File: src/rtl/control_fsm.sv
// control_fsm: multi-cycle instruction sequencer driving PC, IR, data memory, register file and ALU
module control_fsm (
   input  logic        Clock,
   input  logic        clr,
   input  logic [15:0] IR,
   output logic        PC_clr,
   output logic        PC_up,
   output logic        IR_ld,
   output logic [7:0]  D_addr,
   output logic        D_wr,
   output logic        RF_s,
   output logic [3:0]  RF_W_addr,
   output logic        RF_W_wr,
   output logic [3:0]  RF_Ra_addr,
   output logic        RF_Ra_rd,
   output logic [3:0]  RF_Rb_addr,
   output logic        RF_Rb_rd,
   output logic [2:0]  ALU_s0,
   output logic [3:0]  CurrentState,
   output logic [3:0]  NextState
);
   typedef enum logic [3:0] {
      INIT   = 4'd0,
      FETCH  = 4'd1,
      DECODE = 4'd2,
      NOOP   = 4'd3,
      LOAD_A = 4'd4,
      LOAD_B = 4'd5,
      STORE  = 4'd6,
      ADD    = 4'd7,
      SUB    = 4'd8,
      HALT   = 4'd9
   } state_t;

   state_t state, next;

   assign CurrentState = state;
   assign NextState    = next;

   // state register; clr overrides everything, including Halt and mid-instruction states
   always_ff @(posedge Clock) begin
      if (clr) state <= INIT;
      else     state <= next;
   end

   // next-state logic; Decode dispatches on the opcode, unknown opcodes fall back to NoOp
   always_comb begin
      next = INIT;
      case (state)
         INIT:   next = FETCH;
         FETCH:  next = DECODE;
         DECODE:
            case (IR[15:12])
               4'h1:    next = STORE;
               4'h2:    next = LOAD_A;
               4'h3:    next = ADD;
               4'h4:    next = SUB;
               4'h5:    next = HALT;
               default: next = NOOP;
            endcase
         LOAD_A: next = LOAD_B;
         HALT:   next = HALT;
         NOOP, LOAD_B, STORE, ADD, SUB: next = FETCH;
         default: next = INIT;
      endcase
   end

   // control outputs depend only on state and IR; everything idles at zero by default
   always_comb begin
      PC_clr     = 1'b0;
      PC_up      = 1'b0;
      IR_ld      = 1'b0;
      D_addr     = 8'd0;
      D_wr       = 1'b0;
      RF_s       = 1'b0;
      RF_W_addr  = 4'd0;
      RF_W_wr    = 1'b0;
      RF_Ra_addr = 4'd0;
      RF_Ra_rd   = 1'b0;
      RF_Rb_addr = 4'd0;
      RF_Rb_rd   = 1'b0;
      ALU_s0     = 3'd0;
      case (state)
         INIT:  PC_clr = 1'b1;
         FETCH: begin
            IR_ld = 1'b1;
            PC_up = 1'b1;
         end
         LOAD_A, LOAD_B: begin
            D_addr    = IR[11:4];
            RF_s      = 1'b1;
            RF_W_addr = IR[3:0];
            RF_W_wr   = (state == LOAD_B);
         end
         STORE: begin
            D_addr     = IR[7:0];
            D_wr       = 1'b1;
            RF_Ra_addr = IR[11:8];
            RF_Ra_rd   = 1'b1;
         end
         ADD, SUB: begin
            RF_Ra_addr = IR[11:8];
            RF_Ra_rd   = 1'b1;
            RF_Rb_addr = IR[7:4];
            RF_Rb_rd   = 1'b1;
            RF_W_addr  = IR[3:0];
            RF_W_wr    = 1'b1;
            ALU_s0     = (state == ADD) ? 3'd1 : 3'd2;
         end
         default: ;
      endcase
   end
endmodule

File: config.mk
export PLATFORM = ihp-sg13g2
export DESIGN_NAME = control_fsm
export DESIGN_NICKNAME = d
export VERILOG_FILES = /design/src/rtl/control_fsm.sv
export SDC_FILE = /design/constraint.sdc
export NUM_CORES = 1
export LEC_CHECK = 0
export BUFFER_PORTS_ARGS = -buffer_cell sg13g2_buf_4
export CAP_MARGIN = 20
export CELL_PAD_IN_SITES_DETAIL_PLACEMENT = 0
export CELL_PAD_IN_SITES_GLOBAL_PLACEMENT = 2
export CORE_MARGIN = 25
export CORE_UTILIZATION = 18
export CTS_CLUSTER_SIZE = 8
export DETAILED_ROUTE_END_ITERATION = 10
export HOLD_SLACK_MARGIN = 0.05
export PLACE_DENSITY = 0.83
export SYNTH_ARGS = -nofsm -noshare
export SYNTH_HDL_FRONTEND = slang
export SYNTH_SLANG_ARGS = --single-unit
File: constraint.sdc
create_clock -name Clock -period 0.9 [get_ports Clock]
set_input_delay 0.09 -clock Clock [delete_from_list [all_inputs] [get_ports Clock]]
set_output_delay 0.09 -clock Clock [all_outputs]
set_load 0.02 [all_outputs]
File: ihp-sg13g2_excerpts/config.mk
# From ihp-sg13g2/config.mk (excerpt)
# The design's config.mk overrides what is set with ?=.
export DONT_USE_CELLS += \
sg13g2_lgcp_1 \
sg13g2_sighold \
sg13g2_slgcp_1 \
sg13g2_dfrbp_2
export MIN_ROUTING_LAYER    ?= Metal2
export MAX_ROUTING_LAYER    ?= Metal5
File: ihp-sg13g2_excerpts/tech.lef
# From ihp-sg13g2/lef/sg13g2_tech.lef (excerpt)
LAYER Metal2
  TYPE ROUTING ;
  DIRECTION VERTICAL ;
  PITCH 0.48 ;
  WIDTH 0.20 ;
END Metal2
LAYER Metal3
  TYPE ROUTING ;
  DIRECTION HORIZONTAL ;
  PITCH 0.42 ;
  WIDTH 0.20 ;
END Metal3
LAYER Metal4
  TYPE ROUTING ;
  DIRECTION VERTICAL ;
  PITCH 0.48 ;
  WIDTH 0.20 ;
END Metal4
LAYER Metal5
  TYPE ROUTING ;
  DIRECTION HORIZONTAL ;
  PITCH 0.42 ;
  WIDTH 0.20 ;
END Metal5
# From ihp-sg13g2/lef/sg13g2_stdcell.lef (excerpt)
SITE CoreSite
  CLASS CORE ;
  SIZE 0.48 BY 3.78 ;
END CoreSite
File: ihp-sg13g2_excerpts/setRC.tcl
# From ihp-sg13g2/setRC.tcl (excerpt)
# kohm/um and pF/um, for estimates until the routed wires are extracted.
set_layer_rc -layer Metal2 -resistance 2.53519E-03 -capacitance 1.69121E-04
set_layer_rc -layer Metal3 -resistance 1.54329E-03 -capacitance 1.82832E-04
set_layer_rc -layer Metal4 -resistance 6.31424E-04 -capacitance 1.66454E-04
set_layer_rc -layer Metal5 -resistance 6.84051E-04 -capacitance 8.57431E-05
set_wire_rc -signal -resistance 2.07259E-03 -capacitance 1.73072E-04
set_wire_rc -clock -resistance 2.48603E-03 -capacitance 1.44812E-04
File: ihp-sg13g2_excerpts/cells.lib
/* Excerpt of the cell library that the flow read, with its values unchanged. It holds, for a
   selection of cell families, the type with the most instances after synthesis of run 1. It also
   covers part of the worst setup path after synthesis of run 1. Some of that path's arcs have their
   delay table, in full. Further tables are examples, with their first few index points only.
   Everything else is left out. */
/* ihp-sg13g2/lib/sg13g2_stdcell_typ_1p20V_25C.lib */
library (sg13g2_stdcell_typ_1p20V_25C) {
  delay_model : table_lookup;
  capacitive_load_unit (1,pf);
  leakage_power_unit : "1pW";
  time_unit : "1ns";
  voltage_unit : "1V";
  input_threshold_pct_fall : 50;
  input_threshold_pct_rise : 50;
  nom_temperature : 25;
  nom_voltage : 1.2;
  output_threshold_pct_fall : 50;
  output_threshold_pct_rise : 50;
  slew_lower_threshold_pct_fall : 20;
  slew_lower_threshold_pct_rise : 20;
  slew_upper_threshold_pct_fall : 80;
  slew_upper_threshold_pct_rise : 80;
  operating_conditions (sg13g2_stdcell_typ_1p20V_25C) {
    process : 1;
    temperature : 25;
    voltage : 1.2;
  }
  power_lut_template (POWER_7x7ds1) {
    variable_1 : input_transition_time;
    variable_2 : total_output_net_capacitance;
  }
  lu_table_template (TIMING_DELAY_7x7ds1) {
    variable_1 : input_net_transition;
    variable_2 : total_output_net_capacitance;
  }
  cell (sg13g2_a22oi_1) {
    area : 10.8486;
    cell_leakage_power : 138.865;
    pin (Y) {
      direction : "output";
      function : "!((A1*A2)+(B1*B2))";
      internal_power () {
        related_pin : "B2";
        rise_power (POWER_7x7ds1) {
          index_1 ("0.0186, 0.0966, 0.174");
          index_2 ("0.001, 0.0234");
          values ( \
            "0.00281697, 0.00308297", \
            "0.0025287, 0.00283682", \
            "0.00258575, 0.00281569" \
          );
        }
      }
    }
    pin (A1) {
      direction : "input";
      capacitance : 0.00310361;
      rise_capacitance : 0.00308057;
      fall_capacitance : 0.00312665;
    }
    pin (A2) {
      direction : "input";
      capacitance : 0.00309569;
      rise_capacitance : 0.00314706;
      fall_capacitance : 0.00304433;
    }
    pin (B1) {
      direction : "input";
      capacitance : 0.00303787;
      rise_capacitance : 0.00317505;
      fall_capacitance : 0.0029007;
    }
    pin (B2) {
      direction : "input";
      capacitance : 0.00301539;
      rise_capacitance : 0.00307879;
      fall_capacitance : 0.002952;
    }
  }
  cell (sg13g2_and2_1) {
    area : 9.072;
    cell_leakage_power : 137.61;
    pin (X) {
      direction : "output";
      function : "(A*B)";
      internal_power () {
        related_pin : "B";
        rise_power (POWER_7x7ds1) {
          index_1 ("0.0186, 0.0966");
          index_2 ("0.001, 0.0234, 0.039");
          values ( \
            "0.00794628, 0.00835555, 0.00835794", \
            "0.00769558, 0.00806195, 0.00815991" \
          );
        }
      }
    }
    pin (A) {
      direction : "input";
      capacitance : 0.00254256;
      rise_capacitance : 0.00254437;
      fall_capacitance : 0.00254074;
    }
    pin (B) {
      direction : "input";
      capacitance : 0.00253612;
      rise_capacitance : 0.0025895;
      fall_capacitance : 0.00248274;
    }
  }
  cell (sg13g2_dfrbpq_1) {
    area : 48.9888;
    pin (Q) {
      direction : "output";
      function : "IQ";
      timing () {
        related_pin : "CLK";
        timing_sense : non_unate;
        timing_type : rising_edge;
        cell_fall (TIMING_DELAY_7x7ds1) {
          index_1 ("0.0186, 0.0966, 0.174, 0.3294, 0.6408, 1.263, 2.5074");
          index_2 ("0.001, 0.0234, 0.039, 0.0648, 0.108, 0.18, 0.3");
          values ( \
            "0.154285, 0.209118, 0.243731, 0.300859, 0.396453, 0.555453, 0.820278", \
            "0.191894, 0.246853, 0.281603, 0.338701, 0.434144, 0.593605, 0.857955", \
            "0.217177, 0.272107, 0.306819, 0.363899, 0.459339, 0.618299, 0.883161", \
            "0.253708, 0.308658, 0.343414, 0.400468, 0.495945, 0.654813, 0.919667", \
            "0.304544, 0.359502, 0.394272, 0.451322, 0.546755, 0.705678, 0.97054", \
            "0.373717, 0.428682, 0.463415, 0.520528, 0.615938, 0.774976, 1.03977", \
            "0.460282, 0.51517, 0.549932, 0.607023, 0.702482, 0.861511, 1.12629" \
          );
        }
      }
    }
    pin (CLK) {
      direction : "input";
      capacitance : 0.00276968;
      rise_capacitance : 0.00296935;
      fall_capacitance : 0.00253673;
    }
    pin (D) {
      direction : "input";
      capacitance : 0.00141962;
      rise_capacitance : 0.00140953;
      fall_capacitance : 0.00142972;
    }
    pin (RESET_B) {
      direction : "input";
      capacitance : 0.00508666;
      rise_capacitance : 0.00509659;
      fall_capacitance : 0.00507838;
    }
    ff (IQ,IQN) {
      clear : "RESET_B'";
      clocked_on : "CLK";
      next_state : "D";
    }
  }
  cell (sg13g2_inv_1) {
    area : 5.4432;
    cell_leakage_power : 63.0032;
    pin (Y) {
      direction : "output";
      function : "!(A)";
    }
    pin (A) {
      direction : "input";
      capacitance : 0.00286745;
      rise_capacitance : 0.0029192;
      fall_capacitance : 0.00281571;
    }
  }
  cell (sg13g2_nand2b_2) {
    area : 14.5152;
    pin (Y) {
      direction : "output";
      function : "!(!A_N*B)";
      timing () {
        related_pin : "A_N";
        timing_sense : positive_unate;
        timing_type : combinational;
        cell_fall (TIMING_DELAY_7x7ds1) {
          index_1 ("0.0186, 0.0966, 0.174, 0.3294, 0.6408, 1.263, 2.5074");
          index_2 ("0.001, 0.0468, 0.078, 0.1296, 0.216, 0.36, 0.6");
          values ( \
            "0.0842136, 0.188233, 0.254974, 0.364938, 0.548765, 0.855287, 1.36588", \
            "0.122387, 0.226631, 0.293458, 0.40356, 0.587554, 0.894106, 1.40512", \
            "0.148539, 0.254066, 0.320917, 0.431082, 0.615266, 0.92166, 1.43262", \
            "0.18721, 0.295218, 0.362141, 0.472347, 0.656424, 0.963047, 1.47398", \
            "0.240283, 0.354225, 0.421262, 0.53126, 0.715459, 1.02227, 1.53309", \
            "0.305728, 0.43165, 0.497936, 0.608675, 0.79228, 1.09934, 1.60973", \
            "0.386684, 0.53154, 0.601177, 0.71073, 0.894434, 1.20021, 1.71059" \
          );
        }
      }
    }
    pin (A_N) {
      direction : "input";
      capacitance : 0.00219968;
      rise_capacitance : 0.00223209;
      fall_capacitance : 0.00216728;
    }
    pin (B) {
      direction : "input";
      capacitance : 0.00561566;
      rise_capacitance : 0.00570838;
      fall_capacitance : 0.00552294;
    }
  }
  cell (sg13g2_nor2_1) {
    area : 7.2576;
    pin (Y) {
      direction : "output";
      function : "!(A+B)";
      timing () {
        related_pin : "A";
        timing_sense : negative_unate;
        timing_type : combinational;
        cell_fall (TIMING_DELAY_7x7ds1) {
          index_1 ("0.0186, 0.0966, 0.174, 0.3294, 0.6408, 1.263, 2.5074");
          index_2 ("0.001, 0.0234, 0.039, 0.0648, 0.108, 0.18, 0.3");
          values ( \
            "0.025147, 0.0766595, 0.111257, 0.168277, 0.263659, 0.422567, 0.687349", \
            "0.0514367, 0.123247, 0.160424, 0.218452, 0.313842, 0.472716, 0.7375", \
            "0.0665129, 0.158645, 0.202051, 0.265063, 0.362905, 0.521918, 0.786488", \
            "0.0866908, 0.21205, 0.267323, 0.343777, 0.45335, 0.618683, 0.883989", \
            "0.113926, 0.290583, 0.365769, 0.466, 0.602317, 0.793894, 1.07699", \
            "0.148626, 0.400171, 0.507214, 0.64446, 0.829718, 1.07396, 1.41199", \
            "0.191444, 0.541828, 0.697173, 0.897456, 1.15292, 1.49153, 1.93182" \
          );
        }
      }
    }
    pin (A) {
      direction : "input";
      capacitance : 0.00304068;
      rise_capacitance : 0.00301218;
      fall_capacitance : 0.00306918;
    }
    pin (B) {
      direction : "input";
      capacitance : 0.00291906;
      rise_capacitance : 0.00299277;
      fall_capacitance : 0.00284534;
    }
  }
  cell (sg13g2_nor2b_1) {
    area : 9.072;
    cell_leakage_power : 130.258;
    pin (Y) {
      direction : "output";
      function : "!(A+!B_N)";
    }
    pin (A) {
      direction : "input";
      capacitance : 0.00292348;
      rise_capacitance : 0.00299738;
      fall_capacitance : 0.00284958;
    }
    pin (B_N) {
      direction : "input";
      capacitance : 0.00226593;
      rise_capacitance : 0.00229613;
      fall_capacitance : 0.00223574;
    }
  }
}
The excerpt's cells in the synthesized netlist of run 1:

Instances and area
* inv_1: count 12, area of all instances 65.3 um2
* and2_1: count 10, area of all instances 90.7 um2
* a22oi_1: count 8, area of all instances 86.8 um2
* nor2b_1: count 6, area of all instances 54.4 um2
* dfrbpq_1: count 4, area of all instances 196.0 um2
* nor2_1: count 4, area of all instances 29.0 um2
* nand2b_2: count 2, area of all instances 29.0 um2
* other types (16): count 36, area of all instances 391.9 um2
* total: count 82, area of all instances 943.2 um2

Slew, load and delay along the worst setup path after synthesis of run 1:

Ideal clock, no wire load.

* path type: register to output
* launch clock arrival: 0.0000 ns

Arc by arc
* dfrbpq_1: pins CLK -> Q, transitions rise -> fall, input transition 0.0000 ns, fanout 8, load 0.0428 pF, cell delay 0.2430 ns
* nand2b_2: pins A_N -> Y, transitions fall -> fall, input transition 0.1362 ns, fanout 7, load 0.0251 pF, cell delay 0.1909 ns
* nor3_1: pins C -> Y, transitions fall -> rise, input transition 0.1150 ns, fanout 2, load 0.0230 pF, cell delay 0.2889 ns
* nor2_1: pins A -> Y, transitions rise -> fall, input transition 0.3207 ns, fanout 5, load 0.0142 pF, cell delay 0.1584 ns
* nor2b_1: pins A -> Y, transitions fall -> rise, input transition 0.1119 ns, fanout 1, load 0.0200 pF, cell delay 0.1873 ns

* arrival: 1.0686 ns
* required time: 0.8100 ns
* slack: -0.2586 ns

==> results of run 1 <==
[worst reg2reg max path: cells and delay by family (launching register included)]
kind	cells	stage delay, ns
simple gates	3	0.30
buf+inv	3	0.24
flops	1	0.19
compound gates	1	0.13
[synthesized netlist by cell type, drive strengths merged, types with 2 or more instances]
cell type | n | area (sq um)
nor2b | 6 | 54.4
o21ai | 6 | 54.4
inv | 12 | 65.3
nor4 | 4 | 54.4
nand2 | 3 | 21.8
nand3 | 2 | 18.1
nor3 | 4 | 36.3
nand2b | 6 | 65.3
and2 | 10 | 90.7
dfrbpq | 4 | 196
a22oi | 8 | 86.8
buf | 3 | 59.9
nor2 | 7 | 61.7
xor2 | 2 | 29.0
[where the power goes]
part           switching, mW  total (mW)  internal, mW
combinational          0.227       0.530         0.303
sequential            0.0126       0.281         0.268
clock                 0.0437       0.165         0.121
[area by class of cell]
cell class	instances	area [sq um]	area share
Timing Repair Buffer	93	1440	0.575
Sequential cell	4	203	0.0810
Multi-Input combinational cell	61	708	0.282
Clock buffer	3	43.5	0.0174
Tie cell	5	36.3	0.0145
Inverter	12	74.4	0.0297
[path summary, 6_finish.rpt]
| kind | slack, ns | start | to | depth (start not counted) |
|---|---|---|---|---|
| hold reg to reg | 0.46 | CurrentState[0] | CurrentState[3] | 3 |
| setup / recovery | -0.15 | CurrentState[1] | NextState[1] | 6 |
| setup reg to reg | -0.08 | CurrentState[3] | CurrentState[2] | 7 |
| hold / removal | 0.08 | clr | CurrentState[3] | 2 |
[cells by family (layout without fill, tap and decap cells)]
kind of cell           after synthesis  count (layout)
XOR/XNOR                             2               2
other                                2               5
AO/OA/AOI/OAI                       16              16
AND/OR/NAND/NOR                     43              43
flip-flops                           4               4
buffers and inverters               15             108
[timing repair]
action	4_1_cts	5_1_grt
setup endpoints to repair	33	37
cloned	0	0
pin swaps	26	16
setup buffers	25	5
gates resized for setup	42	12
[routing by layer]
layer / part of all wire / up-vias / global-route usage
Metal1: - / 460 / -
Metal3: 0.39 / 2 / 0.0578
Metal2: 0.61 / 356 / 0.105
Metal5: 0 / - / 0
Metal4: 0.0014 / 0 / 0
==> results.ini, run 1 <==
[floorplanning]
die_h_um=122
core.rowCount=18
core_sq_um=4870
io_pins=57
n_tap_cell=0
die_w_um=122
die_area_sq_um=15000
initial_core_util=0.194

[clock_tree]
cts_root_buf=buf_4
clock_sinks=4
holdBufCountCts=0
cts_buffer_depth=2
clkTransAtPathRegs_ns=0.03
htreeDepth=1
cts_made_buffers=3
clock_latency_ns=0.15
cts_tree=done

[cells_and_area]
n_antenna_cell=0
layoutNonFillerInstCount=178
layout_common_cells=33 x buf_8, 32 x buf_4, 21 x buf_1
fillers=298
areaGrowthSynthToFinish_pct=166
fin_area_sq_um=2510
largest_reg_flops=4
drive_gt1_frac=0.601
fin_nets=198
postLayoutCoreUtil=0.515
final_common_cell=buf_8

[synth]
synth_ff_type=dfrbpq_1
avgSynthCellArea_sq_um=11.5
yosys_warnings=1
synthMuxAreaShare=0
synth-seq-area-share=0.208
synthCells=82
syn-cell-area_sq_um=943
synthSimpleGateAreaFrac=0.441
synth_xor_area_frac=0.0308
synth_cell_types=23
synth_compound_area_frac=0.173
synth_comb_area_leader=simple AND/OR/NAND/NOR gates
ys_seq_elements=4

[setup_path]
crit_type=reg -> out
cp.required_ns=0.81
slowest_stage=dfrbpq_2
path_cells=buf_8 -> buf_1 -> xor2_1 -> o21ai_1 -> nor4_2 -> buf_4
slowest_delay_ns=0.20
cp_top_family=buffers and inverters
worstPathArrival_ns=0.96
worstPathMaxFanout=7
worstSetupEndpointType=output pin
path_buf_inv=3
startpoint_type=flip-flop

[drt]
firstDrtPassIters=4
drt-metal2-wl_mm=2.67
vias=818
drt-total-wl_mm=4.41
drt-initial-drc-count=52
routedWlPerCell_um=24.8
metal3_length_mm=1.73
wl_metal4_um=6
ant_nets=0
avgViaCountPerCell=4.60
drc_errors=0

[place]
dpl_cell_area_sq_um=1910
dp_cells=153
gp_congestion=0.560
place_hpwl_mm=3.59
port_buffers=55
post-place-ws_ns=-0.000691

[sta]
drv_slew=0
fin_ws_ns=-0.154
tightest_slew_ns=0.167
hold_viol_final=0
relSlewSlack=0.934
drv_fanout=0
hold_slack_ns=0.0793
period_needed_ns=1.05
finalCritPeriodShare=1.17
clock_skew_ns=0.000563
rsz0062_at_grt=yes
fin_setup_tns_ns=-3.53
setup_viol=35
max_clock_freq_mhz=949

[global_routing]
grt.total_usage=0.0394
antenna_found_initial=0
grt_overflow=0
grt_pass1_vias=888
grt_pass1_wl_mm=6.59
grt_max_degree=8

[pwr]
power.density_nw_per_um2=389
p_total_uw=975
p_leak_nw=179
ir_worst_vdd_mv=17.3

[flow_run]
drv_cap=0

[run_status]
status=finished, violations left
violations=negative setup slack

[min_path]
hp-class=in -> reg

Note: power is estimated with default switching activity, not from simulation.
==> inputs of run 2 (changes only) <==
- ABC_AREA: not set -> 1
- CTS_BUF_LIST: not set -> sg13g2_buf_4
- PLACE_DENSITY: 0.83 -> 0.87
==> run 2 against run 1 <==
Critical endpoint is now CurrentState[3]. First-iteration DRC count fell by 42%. Highest routed layer unchanged. Clock power rose by 5%. Die area rose by 0.34%. Hold slack got worse by 0.0014 ns. The flow still finishes with violations (negative setup slack). Area after synthesis rose by 0.58%. Global-route usage barely moved.
==> results.ini, run 2 <==
[run_status]
status=finished, violations left  ; unchanged
violations=negative setup slack  ; unchanged

[sta]
hold_viol_final=0  ; unchanged
drv_slew=0  ; unchanged
clock_skew_ns=0.00214  ; was 0.000563 ns
relSlewSlack=0.932  ; was 0.934
rsz0062_at_grt=yes  ; unchanged
setup_viol=35  ; unchanged
hold_slack_ns=0.0779  ; was 0.0793 ns
finalCritPeriodShare=1.18  ; was 1.17
tightest_slew_ns=0.171  ; was 0.167 ns
drv_fanout=0  ; unchanged
max_clock_freq_mhz=944  ; was 949 MHz
fin_ws_ns=-0.159  ; was -0.154 ns
period_needed_ns=1.06  ; was 1.05 ns

[setup_path]
r2r_slack_ns=-0.16  ; was -0.08 ns
path_buf_inv=5  ; was 3
slowest_delay_ns=0.19  ; was 0.20 ns
cp.required_ns=0.92  ; was 0.81 ns
worstPathArrival_ns=1.08  ; was 0.96 ns
startpoint_type=flip-flop  ; unchanged
cp_top_family=buffers and inverters  ; unchanged
crit_top_cell=buf_1
worstSetupEndpointType=flip-flop  ; was output pin
crit_type=reg -> reg  ; was reg -> out
slowest_stage=dfrbpq_2  ; unchanged
worstPathMaxFanout=4  ; was 7
path_cells=inv_2 -> buf_8 -> nand2_2 -> nor3_2 -> nand2b_1 -> buf_1 -> buf_1 -> buf_1 -> a21oi_1  ; was buf_8 -> buf_1 -> xor2_1 -> o21ai_1 -> nor4_2 -> buf_4

[drt]
metal3_length_mm=2.13  ; was 1.73 mm
avgViaCountPerCell=4.46  ; was 4.60
routedWlPerCell_um=22.0  ; was 24.8 um
firstDrtPassIters=4  ; unchanged
ant_nets=0  ; unchanged
drc_errors=0  ; unchanged
wl_metal4_um=63  ; was 6 um
vias=891  ; was 818
drt-total-wl_mm=4.40  ; was 4.41 mm
drt-initial-drc-count=30  ; was 52
drt-metal2-wl_mm=2.20  ; was 2.67 mm

[synth]
synthCells=99  ; was 82
synth_ff_type=dfrbpq_1  ; unchanged
yosysTopAreaCell=dfrbpq_1  ; unchanged
synth_cell_types=21  ; was 23
synthTopCellsByArea=dfrbpq_1 21%, nand2_1 18%, inv_1 11%, o21ai_1 9.6%, nor2_1 9.2%  ; was dfrbpq_1 21%, and2_1 9.6%, a22oi_1 9.2%, inv_1 6.9%, nor2b_1 5.8%
yosysMostFrequentCell=nand2_1  ; was inv_1
avgSynthCellArea_sq_um=9.59  ; was 11.5 sq um
synth.top_cell.area_share=0.207  ; was 0.208
syn-cell-area_sq_um=949  ; was 943 sq um
synth-seq-area-share=0.207  ; was 0.208
synth_common_cells=24 x nand2_1, 19 x inv_1, 12 x nor2_1  ; was 12 x inv_1, 10 x and2_1, 8 x a22oi_1
yosys_warnings=1  ; unchanged
ys_seq_elements=4  ; unchanged

[clock_tree]
htreeDepth=1  ; unchanged
clock_sinks=4  ; unchanged
cts_root_buf=buf_4  ; unchanged
clkTransAtPathRegs_ns=0.03  ; about the same
cts_made_buffers=3  ; unchanged
cts_buffer_depth=2  ; unchanged
clock_latency_ns=0.15  ; about the same
cts_tree=done  ; unchanged

[cells_and_area]
drive_gt1_frac=0.530  ; was 0.601
postLayoutCoreUtil=0.483  ; was 0.515
layout_common_cells=45 x buf_4, 35 x buf_1, 17 x nand2_1  ; was 33 x buf_8, 32 x buf_4, 21 x buf_1
n_antenna_cell=0  ; unchanged
final_common_cell=buf_4  ; was buf_8
largest_reg_flops=4  ; unchanged
fin_nets=219  ; was 198
fin_area_sq_um=2370  ; was 2510 sq um
areaGrowthSynthToFinish_pct=150  ; was 166%

[flow_run]
drv_cap=0  ; unchanged

[place]
dpl_cell_area_sq_um=1930  ; was 1910 sq um
gp_congestion=0.572  ; was 0.560
place_hpwl_mm=3.74  ; was 3.59 mm
port_buffers=55  ; unchanged

[floorplanning]
initial_core_util=0.194  ; about the same
core_sq_um=4900  ; was 4870 sq um
die_w_um=123  ; was 122 um
n_tap_cell=0  ; unchanged
die_area_sq_um=15000  ; about the same
io_pins=57  ; unchanged
die_h_um=123  ; was 122 um
core.rowCount=18  ; unchanged

[global_routing]
grt_max_degree=9  ; was 8
grt_pass1_vias=938  ; was 888
grt_overflow=0  ; unchanged
grt_pass1_wl_mm=6.69  ; was 6.59 mm
grt.total_usage=0.0395  ; was 0.0394
antenna_found_initial=0  ; unchanged

[pwr]
power.density_nw_per_um2=411  ; was 389 nW/um^2
p_leak_nw=184  ; was 179 nW
ir_worst_vdd_mv=5.62  ; was 17.3 mV

[min_path]
hp-class=in -> reg  ; unchanged

run 2: area by class of cell:
class	count	area [sq um]
Tie cell	5	36.3
Fill cell	308	2530
Clock inverter	1	5.44
Clock buffer	3	43.5
Inverter	22	145
Timing Repair Buffer	96	1250
Multi-Input combinational cell	69	680
Sequential cell	4	203
run 2: worst paths after layout:
kind,from,cells past startpoint,to
worst min-delay path,clr,2,CurrentState[1]
worst max register to register,CurrentState[3],9,CurrentState[3]
worst max-delay path,CurrentState[3],9,CurrentState[3]
worst min register to register,CurrentState[1],3,CurrentState[3]
run 2: per-layer routing:
| metal | global-route usage | share of wire |
|---|---|---|
| Metal2 | 0.0910 | 0.50 |
| Metal3 | 0.0691 | 0.48 |
| Metal4 | 0 | 0.014 |
| Metal5 | 0 | 0 |
run 2: cell families (layout without fill, tap and decap cells):
kind of cell,Yosys count,after routing,synth area share
buffers and inverters,24,122,0.155
and+or+nand+nor,54,54,0.478
DFF,4,4,0.207
other,2,5,0.0153
AOI/OAI and AO/OA,15,15,0.145
run 2: power breakdown:
| part | switching, mW | internal, mW |
|---|---|---|
| clock | 0.0489 | 0.124 |
| sequential | 0.0178 | 0.270 |
| combinational | 0.234 | 0.276 |
run 2: worst reg2reg max path: cells and delay by family (launching register included):
| family | cells | stage delay, ns |
|---|---|---|
| buffers and inverters | 5 | 0.34 |
| AO/OA/AOI/OAI | 1 | 0.06 |
| flip-flops | 1 | 0.19 |
| AND/OR/NAND/NOR | 3 | 0.33 |
run 2: per-stage QoR:
step	power, mW	TNS, ns	setup slack [ns]	std cells
6_report	0.972	-3.87	-0.159	200
5_1_grt	1.03	-6.96	-0.260	200
4_1_cts	0.960	-3.83	-0.160	196
3_5_place_dp	0.680	-0.252	-0.0292	170
3_3_place_gp	0.674	-0.0286	-0.0123	170
2_1_floorplan	0.460	-0.966	-0.0932	102
run 2: what timing repair did:
action,4_1_cts,5_1_grt
pin swaps,10,6
endpoints found under the setup margin,33,38
resized for setup,29,7
setup buffers,22,4
hold buffers,0,0
==> inputs of run 3 (changes only) <==
- SKIP_LAST_GASP: not set -> 1
==> run 3 against run 2 <==
The run still ends with negative setup slack unresolved. Critical path depth decreased by 2. Global-route usage about the same. Power increased by 0.77%. Register-to-register slack improved by 0.02 ns. Non-clock buffer count unchanged. Flip-flop and latch count unchanged. Sequential share of layout area about the same.
==> results.ini, run 3 (synthesis gave the netlist of run 2 again) <==
[place]
port_buffers=55  ; unchanged
place_hpwl_mm=3.74  ; unchanged
gp_congestion=0.572  ; unchanged
post-place-ws_ns=-0.0292  ; unchanged

[clock_tree]
htreeDepth=1  ; unchanged
clock_sinks=4  ; unchanged
cts_made_buffers=3  ; unchanged
cts_buffer_depth=2  ; unchanged
holdBufCountCts=0  ; unchanged
cts_root_buf=buf_4  ; unchanged
clock_latency_ns=0.15  ; about the same
clkTransAtPathRegs_ns=0.03  ; about the same
cts_tree=done  ; unchanged

[drt]
vias=892  ; was 891
ant_nets=0  ; unchanged
drt-total-wl_mm=4.40  ; about the same
routedWlPerCell_um=22.0  ; about the same
firstDrtPassIters=4  ; unchanged
drt-initial-drc-count=44  ; was 30
drc_errors=0  ; unchanged
avgViaCountPerCell=4.46  ; about the same

[floorplanning]
n_tap_cell=0  ; unchanged
io_pins=57  ; unchanged
die_w_um=123  ; unchanged
die_h_um=123  ; unchanged
core.rowCount=18  ; unchanged
die_area_sq_um=15000  ; unchanged
core_sq_um=4900  ; unchanged
initial_core_util=0.194  ; unchanged

[pwr]
ir_worst_vdd_mv=5.61  ; was 5.62 mV
clock_power_share=0.177  ; was 0.178
switching_share=0.308  ; was 0.310
combPwrFrac=0.529  ; was 0.525
intPower_uw=678  ; was 671 uW
p_switching_uw=302  ; was 301 uW
p_seq_frac=0.294  ; was 0.296
p_leak_nw=184  ; about the same
power.density_nw_per_um2=413  ; was 411 nW/um^2

[global_routing]
grt_max_degree=9  ; unchanged
antenna_found_initial=0  ; unchanged
grt_overflow=0  ; unchanged
grt_pass1_vias=942  ; was 938
grt_pass1_wl_mm=6.71  ; was 6.69 mm
grt.total_usage=0.0397  ; was 0.0395

[flow_run]
drv_cap=0  ; unchanged

[sta]
tightest_slew_ns=0.171  ; about the same
max_clock_freq_mhz=947  ; was 944 MHz
setup_viol=35  ; unchanged
rsz0062_at_grt=yes  ; unchanged
drv_fanout=0  ; unchanged
hold_viol_final=0  ; unchanged
period_needed_ns=1.06  ; about the same
fin_setup_tns_ns=-3.87  ; about the same
fin_ws_ns=-0.156  ; was -0.159 ns
clock_skew_ns=0.00224  ; was 0.00214 ns
hold_slack_ns=0.0731  ; was 0.0779 ns
drv_slew=0  ; unchanged
relSlewSlack=0.932  ; about the same
finalCritPeriodShare=1.17  ; was 1.18

[setup_path]
path_cells=inv_4 -> nor2_2 -> inv_2 -> nor3_2 -> inv_4 -> o21ai_1 -> buf_4  ; was inv_2 -> buf_8 -> nand2_2 -> nor3_2 -> nand2b_1 -> buf_1 -> buf_1 -> buf_1 -> a21oi_1
crit_type=reg -> out  ; was reg -> reg
slowest_delay_ns=0.19  ; about the same
worstSetupEndpointType=output pin  ; was flip-flop
startpoint_type=flip-flop  ; unchanged
worstPathMaxFanout=8  ; was 4
slowest_stage=dfrbpq_2  ; unchanged
cp.required_ns=0.81  ; was 0.92 ns
worstPathArrival_ns=0.97  ; was 1.08 ns
crit_top_cell=inv_4  ; was buf_1

[cells_and_area]
layout_common_cells=44 x buf_4, 35 x buf_1, 17 x nand2_1  ; was 45 x buf_4, 35 x buf_1, 17 x nand2_1
largest_reg_flops=4  ; unchanged
fin_nets=219  ; unchanged
n_antenna_cell=0  ; unchanged
final_common_cell=buf_4  ; unchanged
areaGrowthSynthToFinish_pct=150  ; about the same
drive_gt1_frac=0.525  ; was 0.530

[run_status]
status=finished, violations left  ; unchanged
violations=negative setup slack  ; unchanged

[min_path]
hp-class=in -> reg  ; unchanged

## run 3: changes by cell type in the layout (fill, tap and decap cells not counted)
cell    delta
buf_4      -1
buf_8      +1
nor2_1     +1
nor2_2     -1
## run 3: power groups by stage
stage               logic (mW)  clock network, mW  registers (mW)
floorplan                0.162                  0           0.297
global placement         0.386                  0           0.288
detailed placement       0.392                  0           0.288
CTS                      0.492              0.177           0.287
global route             0.562              0.189           0.290
finish                   0.518              0.173           0.288
## run 3: area by class of cell
type                    instances  area (sq um)
inverters                      22           145
fillers                       306          2530
tie cells                       5          36.3
repair buffers                 96          1260
clock inverters                 1          5.44
multi-input cells              69           677
flip-flops and latches          4           203
clock buffers                   3          43.5
## run 3: through the flow
step	utilization	area (sq um)	std cells	power, mW
after global placement	0.393	1930	170	0.674
after floorplan	-	1020	102	0.460
after CTS	0.469	2300	196	0.956
after detailed placement	0.393	1930	170	0.680
after global routing	0.484	2370	200	1.04
final	0.484	2370	200	0.980
## run 3: worst paths after layout
path / start / end / slack [ns] / cells after the start
worst min register to register: CurrentState[1] / CurrentState[3] / 0.47 / 3
worst max register to register: CurrentState[3] / CurrentState[2] / -0.14 / 9
worst min-delay path: clr / CurrentState[1] / 0.07 / 2
worst max-delay path: CurrentState[2] / D_addr[7] / -0.16 / 7
## run 3: repair_timing
item | CTS | global route
endpoints found under the setup margin | 33 | 38
resized for setup | 27 | 9
pin swaps | 10 | 6
setup buffers | 22 | 4
## run 3: per-layer routing
metal / up-vias / part of all wire / track usage / wire length [um]
Metal1: 501 / - / - / -
Metal4: 0 / 0.018 / 0 / 79
Metal2: 377 / 0.49 / 0.0919 / 2180
Metal5: - / 0 / 0 / 0
Metal3: 14 / 0.49 / 0.0691 / 2150
## run 3: critical path, delay by kind of cell (launching register included)
kind / cells / cell delay [ns]
AOI/OAI and AO/OA: 1 / 0.11
and+or+nand+nor: 2 / 0.22
DFF: 1 / 0.19
buffers and inverters: 4 / 0.29
